## config.mk

```make
export PLATFORM = asap7
export DESIGN_NAME = mc_controller_flat
export DESIGN_NICKNAME = d
export VERILOG_FILES = /design/src/rtl/mc_controller_if.sv /design/src/rtl/mc_controller.sv /design/src/flat_wrapper.sv
export SDC_FILE = /design/constraint.sdc
export NUM_CORES = 1
export LEC_CHECK = 0
export ABC_AREA = 1
export ABC_CLOCK_PERIOD_IN_PS = 385
export BUFFER_PORTS_ARGS = -buffer_cell BUFx2_ASAP7_75t_R
export CAP_MARGIN = 20
export CORE_MARGIN = 2
export CORE_UTILIZATION = 57
export CORNER = TC
export CTS_CLUSTER_SIZE = 25
export DETAILED_ROUTE_END_ITERATION = 8
export PLACE_DENSITY = 0.8
export SLEW_MARGIN = 20
export SYNTH_ARGS = -nofsm -noshare
export SYNTH_HDL_FRONTEND = slang
export SYNTH_SLANG_ARGS = --single-unit
```

## constraint.sdc

```tcl
# times in ps, capacitances in fF
create_clock -name Clk -period 385 [get_ports Clk]
set_input_delay 57.75 -clock Clk [delete_from_list [all_inputs] [get_ports Clk]]
set_output_delay 57.75 -clock Clk [all_outputs]
set_load 2 [all_outputs]
```

## src/rtl/mc_controller_if.sv

```systemverilog
// rtl/mc_controller_if.sv - control/status bundle between mc_controller and the MIPS datapath
interface mc_controller_if #(
    parameter int CNT_W = 32
);
    logic [5:0]       Opcode;
    logic [5:0]       Funct;
    logic             Zero;
    logic             Mem_Ready;
    logic             PCWr;
    logic             nPC_sel;
    logic             Jump;
    logic             IRWr;
    logic             InstRd;
    logic             MemRd;
    logic             MemWr;
    logic             RegWr;
    logic             RegDst;
    logic             ALUSrc;
    logic             MemtoReg;
    logic [1:0]       ExtOp;
    logic [2:0]       ALUctr;
    logic             Illegal;
    logic             Fault;
    logic             Halted;
    logic [CNT_W-1:0] Retired;

    modport master (
        input  Opcode, Funct, Zero, Mem_Ready,
        output PCWr, nPC_sel, Jump, IRWr, InstRd, MemRd, MemWr, RegWr, RegDst,
               ALUSrc, MemtoReg, ExtOp, ALUctr, Illegal, Fault, Halted, Retired
    );

    modport slave (
        output Opcode, Funct, Zero, Mem_Ready,
        input  PCWr, nPC_sel, Jump, IRWr, InstRd, MemRd, MemWr, RegWr, RegDst,
               ALUSrc, MemtoReg, ExtOp, ALUctr, Illegal, Fault, Halted, Retired
    );
endinterface

```

## src/rtl/mc_controller.sv

```systemverilog
// rtl/mc_controller.sv - multi-cycle MIPS control sequencer with memory-wait watchdog
module mc_controller #(
    parameter int WAIT_LIMIT = 15,
    parameter int CNT_W      = 32
) (
    input logic           Clk,
    input logic           Reset,
    mc_controller_if.master bus
);
    localparam int WCW = $clog2(WAIT_LIMIT + 1) + 1;

    typedef enum logic [2:0] {
        S_IDLE, S_IF, S_ID, S_EXE, S_MEM, S_WB, S_HALT
    } state_t;

    typedef enum logic [3:0] {
        I_ADDU, I_SUBU, I_ORI, I_LUI, I_LW, I_SW, I_BEQ, I_J, I_BAD
    } instr_t;

    state_t           state_q, state_d;
    instr_t           instr;
    logic [WCW-1:0]   wait_q;
    logic [CNT_W-1:0] retired_q;
    logic             illegal_q, fault_q;
    logic             retire, set_illegal, set_fault, timeout;
    logic             exe_src;
    logic [1:0]       exe_ext;
    logic [2:0]       exe_ctr;

    logic             pc_wr, npc_sel, jump, ir_wr, inst_rd, mem_rd, mem_wr;
    logic             reg_wr, reg_dst, alu_src, mem_to_reg;
    logic [1:0]       ext_op;
    logic [2:0]       alu_ctr;

    // Decode plus the ALU/extender setting each instruction needs in EXE.
    always_comb begin
        instr   = I_BAD;
        exe_src = 1'b0;
        exe_ext = 2'b00;
        exe_ctr = 3'b000;
        case (bus.Opcode)
            6'b000000: begin
                if (bus.Funct == 6'b100001) begin
                    instr = I_ADDU;
                end else if (bus.Funct == 6'b100011) begin
                    instr   = I_SUBU;
                    exe_ctr = 3'b001;
                end
            end
            6'b001101: begin
                instr   = I_ORI;
                exe_src = 1'b1;
                exe_ctr = 3'b010;
            end
            6'b001111: begin
                instr   = I_LUI;
                exe_src = 1'b1;
                exe_ext = 2'b10;
            end
            6'b100011: begin
                instr   = I_LW;
                exe_src = 1'b1;
                exe_ext = 2'b01;
            end
            6'b101011: begin
                instr   = I_SW;
                exe_src = 1'b1;
                exe_ext = 2'b01;
            end
            6'b000100: begin
                instr   = I_BEQ;
                exe_ext = 2'b01;
                exe_ctr = 3'b001;
            end
            6'b000010: instr = I_J;
            default:   instr = I_BAD;
        endcase
    end

    assign timeout = (wait_q == WCW'(WAIT_LIMIT)) && !bus.Mem_Ready;

    always_comb begin
        state_d     = state_q;
        retire      = 1'b0;
        set_illegal = 1'b0;
        set_fault   = 1'b0;
        pc_wr       = 1'b0;
        npc_sel     = 1'b0;
        jump        = 1'b0;
        ir_wr       = 1'b0;
        inst_rd     = 1'b0;
        mem_rd      = 1'b0;
        mem_wr      = 1'b0;
        reg_wr      = 1'b0;
        reg_dst     = 1'b0;
        alu_src     = 1'b0;
        mem_to_reg  = 1'b0;
        ext_op      = 2'b00;
        alu_ctr     = 3'b000;
        case (state_q)
            S_IDLE: state_d = S_IF;
            S_IF: begin
                inst_rd = 1'b1;
                if (bus.Mem_Ready) begin
                    ir_wr   = 1'b1;
                    pc_wr   = 1'b1;
                    state_d = S_ID;
                end else if (timeout) begin
                    set_fault = 1'b1;
                    state_d   = S_HALT;
                end
            end
            S_ID: begin
                if (instr == I_J) begin
                    pc_wr   = 1'b1;
                    jump    = 1'b1;
                    retire  = 1'b1;
                    state_d = S_IF;
                end else if (instr == I_BAD) begin
                    set_illegal = 1'b1;
                    state_d     = S_HALT;
                end else begin
                    state_d = S_EXE;
                end
            end
            S_EXE: begin
                alu_src = exe_src;
                ext_op  = exe_ext;
                alu_ctr = exe_ctr;
                if (instr == I_BEQ) begin
                    pc_wr   = bus.Zero;
                    npc_sel = bus.Zero;
                    retire  = 1'b1;
                    state_d = S_IF;
                end else if (instr == I_LW || instr == I_SW) begin
                    state_d = S_MEM;
                end else begin
                    state_d = S_WB;
                end
            end
            S_MEM: begin
                // Address path stays at its EXE setting for the whole access.
                alu_src = exe_src;
                ext_op  = exe_ext;
                alu_ctr = exe_ctr;
                mem_wr  = (instr == I_SW);
                mem_rd  = (instr != I_SW);
                if (bus.Mem_Ready) begin
                    if (instr == I_SW) begin
                        retire  = 1'b1;
                        state_d = S_IF;
                    end else begin
                        state_d = S_WB;
                    end
                end else if (timeout) begin
                    set_fault = 1'b1;
                    state_d   = S_HALT;
                end
            end
            S_WB: begin
                reg_wr     = 1'b1;
                reg_dst    = (instr == I_ADDU) || (instr == I_SUBU);
                mem_to_reg = (instr == I_LW);
                retire     = 1'b1;
                state_d    = S_IF;
            end
            S_HALT:  state_d = S_HALT;
            default: state_d = S_IDLE;
        endcase
    end

    always_ff @(posedge Clk or negedge Reset) begin
        if (!Reset) begin
            state_q   <= S_IDLE;
            wait_q    <= '0;
            retired_q <= '0;
            illegal_q <= 1'b0;
            fault_q   <= 1'b0;
        end else begin
            state_q <= state_d;
            if (state_d != state_q || bus.Mem_Ready) begin
                wait_q <= '0;
            end else if (state_q == S_IF || state_q == S_MEM) begin
                wait_q <= wait_q + WCW'(1);
            end
            if (retire) begin
                retired_q <= retired_q + CNT_W'(1);
            end
            if (set_illegal) begin
                illegal_q <= 1'b1;
            end
            if (set_fault) begin
                fault_q <= 1'b1;
            end
        end
    end

    assign bus.PCWr     = pc_wr;
    assign bus.nPC_sel  = npc_sel;
    assign bus.Jump     = jump;
    assign bus.IRWr     = ir_wr;
    assign bus.InstRd   = inst_rd;
    assign bus.MemRd    = mem_rd;
    assign bus.MemWr    = mem_wr;
    assign bus.RegWr    = reg_wr;
    assign bus.RegDst   = reg_dst;
    assign bus.ALUSrc   = alu_src;
    assign bus.MemtoReg = mem_to_reg;
    assign bus.ExtOp    = ext_op;
    assign bus.ALUctr   = alu_ctr;
    assign bus.Illegal  = illegal_q;
    assign bus.Fault    = fault_q;
    assign bus.Halted   = (state_q == S_HALT);
    assign bus.Retired  = retired_q;
endmodule

```

## src/flat_wrapper.sv

```systemverilog
// flat-port wrapper written by rule: the top's interface ports become plain ports
module mc_controller_flat 
#(
    parameter int WAIT_LIMIT = 15,
    parameter int CNT_W      = 32
)
  (Clk, Reset, bus_Opcode, bus_Funct, bus_Zero, bus_Mem_Ready, bus_PCWr, bus_nPC_sel, bus_Jump, bus_IRWr, bus_InstRd, bus_MemRd, bus_MemWr, bus_RegWr, bus_RegDst, bus_ALUSrc, bus_MemtoReg, bus_ExtOp, bus_ALUctr, bus_Illegal, bus_Fault, bus_Halted, bus_Retired);
  mc_controller_if #(.CNT_W(CNT_W)) bus_i ();
  input logic Clk;
  input logic Reset;
  input wire logic [$bits(bus_i.Opcode)-1:0] bus_Opcode;
  input wire logic [$bits(bus_i.Funct)-1:0] bus_Funct;
  input wire logic [$bits(bus_i.Zero)-1:0] bus_Zero;
  input wire logic [$bits(bus_i.Mem_Ready)-1:0] bus_Mem_Ready;
  output wire logic [$bits(bus_i.PCWr)-1:0] bus_PCWr;
  output wire logic [$bits(bus_i.nPC_sel)-1:0] bus_nPC_sel;
  output wire logic [$bits(bus_i.Jump)-1:0] bus_Jump;
  output wire logic [$bits(bus_i.IRWr)-1:0] bus_IRWr;
  output wire logic [$bits(bus_i.InstRd)-1:0] bus_InstRd;
  output wire logic [$bits(bus_i.MemRd)-1:0] bus_MemRd;
  output wire logic [$bits(bus_i.MemWr)-1:0] bus_MemWr;
  output wire logic [$bits(bus_i.RegWr)-1:0] bus_RegWr;
  output wire logic [$bits(bus_i.RegDst)-1:0] bus_RegDst;
  output wire logic [$bits(bus_i.ALUSrc)-1:0] bus_ALUSrc;
  output wire logic [$bits(bus_i.MemtoReg)-1:0] bus_MemtoReg;
  output wire logic [$bits(bus_i.ExtOp)-1:0] bus_ExtOp;
  output wire logic [$bits(bus_i.ALUctr)-1:0] bus_ALUctr;
  output wire logic [$bits(bus_i.Illegal)-1:0] bus_Illegal;
  output wire logic [$bits(bus_i.Fault)-1:0] bus_Fault;
  output wire logic [$bits(bus_i.Halted)-1:0] bus_Halted;
  output wire logic [$bits(bus_i.Retired)-1:0] bus_Retired;
  assign bus_i.Opcode = bus_Opcode;
  assign bus_i.Funct = bus_Funct;
  assign bus_i.Zero = bus_Zero;
  assign bus_i.Mem_Ready = bus_Mem_Ready;
  assign bus_PCWr = bus_i.PCWr;
  assign bus_nPC_sel = bus_i.nPC_sel;
  assign bus_Jump = bus_i.Jump;
  assign bus_IRWr = bus_i.IRWr;
  assign bus_InstRd = bus_i.InstRd;
  assign bus_MemRd = bus_i.MemRd;
  assign bus_MemWr = bus_i.MemWr;
  assign bus_RegWr = bus_i.RegWr;
  assign bus_RegDst = bus_i.RegDst;
  assign bus_ALUSrc = bus_i.ALUSrc;
  assign bus_MemtoReg = bus_i.MemtoReg;
  assign bus_ExtOp = bus_i.ExtOp;
  assign bus_ALUctr = bus_i.ALUctr;
  assign bus_Illegal = bus_i.Illegal;
  assign bus_Fault = bus_i.Fault;
  assign bus_Halted = bus_i.Halted;
  assign bus_Retired = bus_i.Retired;
  mc_controller #(.WAIT_LIMIT(WAIT_LIMIT), .CNT_W(CNT_W)) u_core (.Clk(Clk), .Reset(Reset), .bus(bus_i));
endmodule
```

==> flow_summary.toml, run 1 <==
[sta]
final-max-slew-violation-count = 0
setup_ws_ps = 14.0
final_min_period_over_clock_period_pct = 96.4
fin_skew_ps = 6.61
slew_headroom_pct = 40.4
tightest_slew_ps = 191
post_layout_minimum_cycle_time_ps = 371
timing.setup.tns_ps = 0
rsz0062_at_grt = "no"
fmax_ghz = 2.70
finalHoldViolCount = 0
final-setup-viol-count = 0

[floorplanning]
die_width_um = 13.1
initial_core_utilization_pct = 60.3
fp-row-count = 32
ios = 67
core-area_um2 = 77.4
design.die.area_um2 = 170
die_height_um = 13.1

[placed_design]
detailedPlace.worstSlack_ps = 35.8
gp_congestion = 0.564
hpwl_um = 739
portBuffers = 65

[layout]
flow.area_growth_from_synthesis_pct = 17.6
nets = 478
layout_commonest_cell = "BUFx2"
insertedDiodeCount = 0
layout_common_cells = "BUFx2, INVx1, NOR2x1"
fraction_of_layout_cells_with_a_size_suffix_above_1_pct = 31.5

[power]
power_density_mw_per_mm2 = 10200
vdd_drop_max_v = 0.00292
total_power_uw = 558
p_leak_uw = 0.0419

[synth]
yosys_warnings = 1
synth_ff_type = "DFFASRHQNx1"
syn-cell-area_um2 = 46.7
synth_async_sr_flop_share_pct = 100
synthDistinctLibCells = 35
synthesis.instances = 354
synth_seq_area_share_pct = 34.1
synth.ff_latch_count = 42
postSynthAreaPerCell_um2 = 0.132

[detailed_routing]
average_wire_per_standard_cell_um = 1.67
detailroute.via_count = 3130
firstDrtPassIters = 2
wirelength_um = 881
m3_length_um = 443
route.detailed.drc = 0
dr_wl_m4_um = 102
post_drt_via_cell_ratio = 5.94
route.layer.m2.wl_um = 305
number_of_violations_reported_at_the_end_of_detailed_routing_iteration_0 = 62
antenna_violating_nets_post_route = 0

[clocking]
cts_setup_buffers = 0
clk_pin_slew_worst_paths_ps = 42
maximum_clock_insertion_buffer_count = 2
cts_made_buffers = 5
cts.hold.buffers_added = 0
cts_tree = "done"
cts_num_sinks = 42
cts_h_tree_lvls = 2
cts-root-buf = "BUFx2"
ctsResizeCount = 0
clk_latency_ps = 56

[critical_path]
timing.rr.start = "u_core.state_q[1]"
setup.worst_path.class = "flip-flop to output pin"
timing.critical_path.arrival_ps = 313
reg2reg_setup_slack_ps = 31
timing.critical_path.from_type = "flip-flop"
critical_path.reg2reg.endpoint = "u_core.bus.Retired[8]"
crit_path_end_kind = "output pin"
crit_path_max_fo = 7
cp.required_ps = 327
worst-r2r-cell-count = 8

[global_route]
grt_pass1_vias = 3031
grt_overflow = 0
track_usage_pct = 6.54
grt_start_max_net_pins = 43
grt_first_pass_wirelength_mm = 1.46

[run_status]
run_status = "finished, final reports clean"

[job]
maxCapViolations = 0

[hold_path]
hold_path.class = "input pin to async pin"
-- metal layers --
| layer | part of all wire [%] | global-route usage (%) |
|---|---|---|
| M2 | 35 | 13.4 |
| M5 | 3.3 | 1.60 |
| M6 | 0 | 0 |
| M4 | 12 | 3.08 |
| M7 | 0 | 0 |
| M3 | 50 | 13.7 |
-- critical path, stage by stage, from the launching register on --
cell and delay, ps:
DFFASRHQNx1 98, NAND3x1 62, AND2x2 36, INVx1 15, AND2x2 23, BUFx2 21
-- logic make-up after synthesis --
group | after synthesis | share of synthesized area, %
xor gates and xnor gates | 35 | 12.1
other | 2 | 0.187
DFF | 42 | 34.1
and+or+nand+nor | 163 | 35.5
buffers and inverters | 72 | 8.96
AOI/OAI and AO/OA | 40 | 9.24
-- through the flow --
stage / util (%) / area (um2) / instances / hold WS [ps]
after global routing: 70.9 / 54.9 / 527 / 31.8
after global placement: 70.0 / 54.2 / 519 / 56.0
after floorplan: - / 48.5 / 395 / 36.6
after detailed placement: 70.0 / 54.2 / 519 / 56.2
after CTS: 70.9 / 54.9 / 527 / 33.3
final: 70.9 / 54.9 / 527 / 29.1
-- cells in the mapped netlist, types with 2 or more instances --
library cell | n | area, um2
AO21x1 | 13 | 1.14
NOR2x2 | 5 | 0.729
NAND3x1 | 12 | 1.92
NOR2x1 | 54 | 4.72
OR2x2 | 3 | 0.262
AND2x2 | 7 | 0.612
OAI21x1 | 10 | 1.17
INVx3 | 2 | 0.146
BUFx6f | 3 | 0.437
NAND2x2 | 6 | 0.875
XOR2x2 | 34 | 5.45
AO21x2 | 3 | 0.306
AND3x1 | 18 | 1.57
INVx1 | 56 | 2.45
OR4x1 | 2 | 0.204
INVx2 | 4 | 0.233
DFFASRHQNx1 | 42 | 15.9
NOR3x1 | 9 | 1.44
BUFx12f | 2 | 0.525
AOI21x1 | 8 | 0.933
BUFx2 | 3 | 0.219
OA21x2 | 3 | 0.306
OR3x1 | 9 | 0.787
NAND2x1 | 35 | 3.06
-- report_power, final --
| group | internal [uW] | total [uW] | leakage [uW] | switching (uW) |
|---|---|---|---|---|
| Sequential | 141 | 181 | 0.00704 | 39.5 |
| Clock | 27.1 | 72.7 | 0.000878 | 45.6 |
| Combinational | 124 | 305 | 0.0340 | 180 |
| Total | 293 | 558 | 0.0419 | 265 |
-- state kept, by name (all words and copies together) (netlist names) --
| signal | cells |
|---|---|
| u_core.bus.Fault | 1 |
| u_core.bus.Retired | 32 |
| u_core.bus.Illegal | 1 |
| u_core.state_q | 3 |
| u_core.wait_q | 5 |
-- worst max path at each step --
stage                            endpoint  slack, ps              start
finish                      bus_ALUctr[0]         14  u_core.state_q[1]
global route                bus_ALUctr[0]          3  u_core.state_q[1]
CTS                         bus_ALUctr[0]         14  u_core.state_q[1]
detailed placement  u_core.bus.Retired[8]         36  u_core.state_q[1]
global placement    u_core.bus.Retired[8]         46  u_core.state_q[1]
floorplan           u_core.bus.Retired[7]         66  u_core.state_q[2]
-- layout make-up --
type	instances	area, um2
fill	425	22.5
multi-input combinational	238	26.5
sequential	42	15.9
tie	43	1.88
tap	64	1.87
clock inverter	2	0.190
timing repair buffer	69	5.09
clock buffer	6	0.569
inverter	63	2.92
No activity file was read; power rests on OpenSTA's default activity.
==> run 2, diff against run 1 <==
- CORE_UTILIZATION: 57 -> 45
- PLACE_DENSITY: 0.8 -> 0.66
==> flow_summary.toml, run 2 (same netlist as run 1, synthesis figures left out) <==
[layout]
layout_common_cells = "BUFx2, INVx1, NOR2x1"
nets = 479
largest_reg_flops = 32
stdcell_area_um2 = 55.4
layout_commonest_cell = "BUFx2"
flow.area_growth_from_synthesis_pct = 18.6
insertedDiodeCount = 0
fraction_of_layout_cells_with_a_size_suffix_above_1_pct = 31.7

[placed_design]
portBuffers = 65
hpwl_um = 743
post_dp_cell_area_um2 = 54.6
gp_congestion = 0.564

[clocking]
cts-root-buf = "BUFx2"
cts_tree = "done"
clk_pin_slew_worst_paths_ps = 40
clk_latency_ps = 56
cts.hold.buffers_added = 0
cts_num_sinks = 42
ctsResizeCount = 0
cts_made_buffers = 5
cts_setup_buffers = 0
cts_h_tree_lvls = 2
maximum_clock_insertion_buffer_count = 2

[detailed_routing]
number_of_violations_reported_at_the_end_of_detailed_routing_iteration_0 = 85
firstDrtPassIters = 2
average_wire_per_standard_cell_um = 1.65
antenna_violating_nets_post_route = 0
post_drt_via_cell_ratio = 5.81
wirelength_um = 889
route.detailed.drc = 0
detailroute.via_count = 3127

[power]
power_density_mw_per_mm2 = 10200
sequentialPowerShare_pct = 31.7
power.switching_uw = 260
power.clock.fraction_pct = 13.6
power_report.internal_total_uw = 303
total_power_uw = 562
p_comb_share_pct = 54.7
vdd_drop_max_v = 0.00335
p_leak_uw = 0.0421
power.share.switching_pct = 46.2

[sta]
timing.hold.ws_ps = 29.9
final-max-slew-violation-count = 0
slew_headroom_pct = 42.4
fin_skew_ps = 6.43
post_layout_minimum_cycle_time_ps = 370
finalHoldViolCount = 0
timing.setup.tns_ps = 0
tightest_slew_ps = 184
final-setup-viol-count = 0
rsz0062_at_grt = "no"
final_min_period_over_clock_period_pct = 96.0
fmax_ghz = 2.71

[floorplanning]
die_width_um = 14.2
core-area_um2 = 101
fp-row-count = 37
ios = 67
design.die.area_um2 = 201
die_height_um = 14.2
initial_core_utilization_pct = 46.3

[global_route]
grt_overflow = 0
grt_start_max_net_pins = 43
grt_first_pass_wirelength_mm = 1.45
grt_pass1_vias = 2960
track_usage_pct = 5.44

[critical_path]
crit_chain = "BUFx3 -> NAND3x1 -> BUFx3 -> AND2x2 -> INVx1 -> AND2x2 -> BUFx2"
timing.critical_path.from_type = "flip-flop"
largest_delay_share_family_worst_path = "buffers and inverters"
cp.required_ps = 327
timing.critical_path.slowest_cell_delay_ps = 79
crit_path_end_kind = "output pin"
setup.worst_path.class = "flip-flop to output pin"
crit_path_max_fo = 5
cpMaxStageDelayCell = "DFFASRHQNx1"
timing.critical_path.arrival_ps = 312
cp_num_buf_inv = 4

[run_status]
run_status = "finished, final reports clean"

[hold_path]
hold_path.class = "input pin to async pin"

[job]
maxCapViolations = 0
-- run 2: changes by cell type in the layout (fill, tap and decap cells not counted), sizes merged --
cell / before / now
BUF: 75 / 78
INV: 65 / 63
-- run 2: area by class of cell --
class	instances	area (um2)
fill	591	45.5
sequential	42	15.9
clock buffer	8	0.816
tie	43	1.88
multi-input combinational	238	26.5
timing repair buffer	70	5.18
tap	74	2.16
inverter	63	2.92
-- run 2: path summary, 6_finish.rpt --
check                           slack, ps                      to         startpoint  cells past startpoint
worst max register to register         26  u_core.bus.Retired[23]  u_core.state_q[0]                      8
min in group Clk                       55        u_core.bus.Fault   u_core.bus.Fault                      1
worst min register to register         55        u_core.bus.Fault   u_core.bus.Fault                      1
max in group asynchronous             312       u_core.state_q[1]              Reset                      1
worst max-delay path                   15           bus_ALUctr[0]  u_core.state_q[1]                      7
worst min-delay path                   30  u_core.bus.Retired[20]              Reset                      1
-- run 2: worst reg2reg max path: stages (launching register included) --
cell and delay [ps]:
DFFASRHQNx1 96, INVx3 25, AND3x1 41, AO21x2 27, NOR2x2 18, NAND2x2 33
BUFx3 53, NAND2x1 18, XOR2x2 34
-- run 2: per-layer routing --
layer  routed length [um]  track usage (%)
M6                      0                0
M7                      0                0
M5                     18             1.06
M3                    416             10.7
M2                    350             12.0
M4                    104             2.86
-- run 2: per-stage QoR --
step | setup slack [ps] | utilization [%] | std cells
after detailed placement | 30.4 | 54.1 | 530
final | 15.4 | 54.9 | 538
after global placement | 35.2 | 54.1 | 530
after floorplan | 65.8 | - | 395
after global routing | 4.28 | 54.9 | 538
after CTS | 15.2 | 54.9 | 538
-- run 2: power groups by stage --
stage	sequential, uW	combinational [uW]	clock, uW
after detailed placement	182	310	0
after CTS	178	311	77.8
final	178	308	76.4
after global routing	181	326	81.0
after floorplan	172	274	0
after global placement	182	309	0
==> run 3, diff against run 2 <==
- CORE_ASPECT_RATIO: not set -> 2
- PLACE_DENSITY: 0.66 -> not set
- PLACE_DENSITY_LB_ADDON: not set -> 0.08
==> flow_summary.toml, run 3 (same netlist as run 1, synthesis figures left out) <==
[floorplanning]
initial_core_utilization_pct = 46.7
die_height_um = 18.4
die_width_um = 11.2
fp-row-count = 52
core-area_um2 = 100
ios = 67
design.die.area_um2 = 206

[clocking]
clk_pin_slew_worst_paths_ps = 27
clk_latency_ps = 58
maximum_clock_insertion_buffer_count = 2
cts_h_tree_lvls = 2
cts_setup_buffers = 0
cts_tree = "done"
cts_num_sinks = 42
cts.hold.buffers_added = 0
cts_made_buffers = 5
cts-root-buf = "BUFx4"
ctsResizeCount = 0

[sta]
tightest_slew_ps = 197
fin_skew_ps = 3.71
timing.setup.tns_ps = 0
post_layout_minimum_cycle_time_ps = 367
final-setup-viol-count = 0
slew_headroom_pct = 38.6
rsz0062_at_grt = "no"
finalHoldViolCount = 0
final-max-slew-violation-count = 0
fmax_ghz = 2.72
final_min_period_over_clock_period_pct = 95.4

[power]
vdd_drop_max_v = 0.00256
power_density_mw_per_mm2 = 10300
p_leak_uw = 0.0426

[layout]
flow.area_growth_from_synthesis_pct = 21.1
fraction_of_layout_cells_with_a_size_suffix_above_1_pct = 32.0
nets = 481
num-fill-cells = 594
layout_commonest_cell = "BUFx2"
largest_reg_flops = 32
final-seq-area_um2 = 15.9
layout_common_cells = "BUFx2, INVx1, NOR2x1"
multi_input_area_um2 = 26.5
insertedDiodeCount = 0
final-instance-count-excl-fill = 570

[job]
maxCapViolations = 0

[critical_path]
timing.critical_path.arrival_ps = 310
cp.required_ps = 327
crit_path_max_fo = 6
cpMaxStageDelayCell = "DFFASRHQNx1"
timing.critical_path.from_type = "flip-flop"
setup.worst_path.class = "flip-flop to output pin"
crit_chain = "BUFx3 -> NAND3x1 -> BUFx3 -> AND2x2 -> INVx1 -> AND2x2 -> BUFx2"
crit_path_end_kind = "output pin"
cp_num_buf_inv = 4
largest_delay_share_family_worst_path = "buffers and inverters"
timing.critical_path.slowest_cell_delay_ps = 72

[detailed_routing]
detailroute.via_count = 3167
wirelength_um = 976
firstDrtPassIters = 4
average_wire_per_standard_cell_um = 1.71
number_of_violations_reported_at_the_end_of_detailed_routing_iteration_0 = 49
antenna_violating_nets_post_route = 0
post_drt_via_cell_ratio = 5.56
route.detailed.drc = 0

[placed_design]
hpwl_um = 831
portBuffers = 65
gp_congestion = 0.559
dp_cells = 561

[hold_path]
hold_path.class = "input pin to async pin"

[global_route]
grt_first_pass_wirelength_mm = 1.58
grt_overflow = 0
track_usage_pct = 5.98
grt_start_max_net_pins = 43
grt_pass1_vias = 3183

[run_status]
run_status = "finished, final reports clean"
## run 3: final cells by class
class | count | share of cell area, %
well taps | 104 | 5.36
multi-input cells | 238 | 46.9
inverters | 63 | 5.15
clock inverters | 2 | 0.335
tie cells | 43 | 3.32
flip-flops and latches | 42 | 28.1
repair buffers | 72 | 9.56
clock buffers | 6 | 1.26
## run 3: worst reg2reg max path: cells and delay by family, from the launching register on
family | cells | stage delay [ps]
AOI/OAI and AO/OA | 1 | 27
xor gates and xnor gates | 1 | 34
buffers and inverters | 3 | 92
DFF | 1 | 68
and+or+nand+nor | 4 | 122
## run 3: metal layers
layer	global-route usage, %	routed length (um)	part of all wire, %
M2	9.76	285	29
M3	14.7	581	60
M4	1.87	63	6.5
M5	2.24	46	4.7
M6	0	0	0
M7	0	0	0
## run 3: final timing paths
| path | start | to | slack [ps] | cells after the start |
|---|---|---|---|---|
| max in group asynchronous | Reset | u_core.bus.Retired[9] | 311 | 1 |
| max reg2reg | u_core.state_q[0] | u_core.bus.Retired[23] | 28 | 9 |
| max | u_core.state_q[1] | bus_ALUctr[0] | 18 | 7 |
| min in group Clk | bus_Mem_Ready | u_core.bus.Fault | 54 | 3 |
| min reg2reg | u_core.bus.Fault | u_core.bus.Fault | 55 | 1 |
| min | Reset | u_core.bus.Retired[20] | 28 | 1 |
## run 3: per-stage QoR
| step | util [%] | power (uW) | setup slack [ps] | cell area [um2] | hold WS [ps] |
|---|---|---|---|---|---|
| 2_1_floorplan | - | 447 | 65.8 | 48.5 | 36.6 |
| 3_3_place_gp | 55.5 | 496 | 24.6 | 55.5 | 56.0 |
| 3_5_place_dp | 55.5 | 498 | 19.1 | 55.5 | 56.2 |
| 4_1_cts | 56.4 | 581 | 13.0 | 56.4 | 33.0 |
| 5_1_grt | 56.5 | 605 | 5.95 | 56.6 | 27.9 |
| 6_report | 56.5 | 580 | 17.7 | 56.6 | 27.9 |
## run 3: power by group
group / leakage, uW / switching [uW] / internal (uW)
registers: 0.00704 / 33.2 / 142
logic: 0.0345 / 189 / 131
clock network: 0.00113 / 47.2 / 37.4
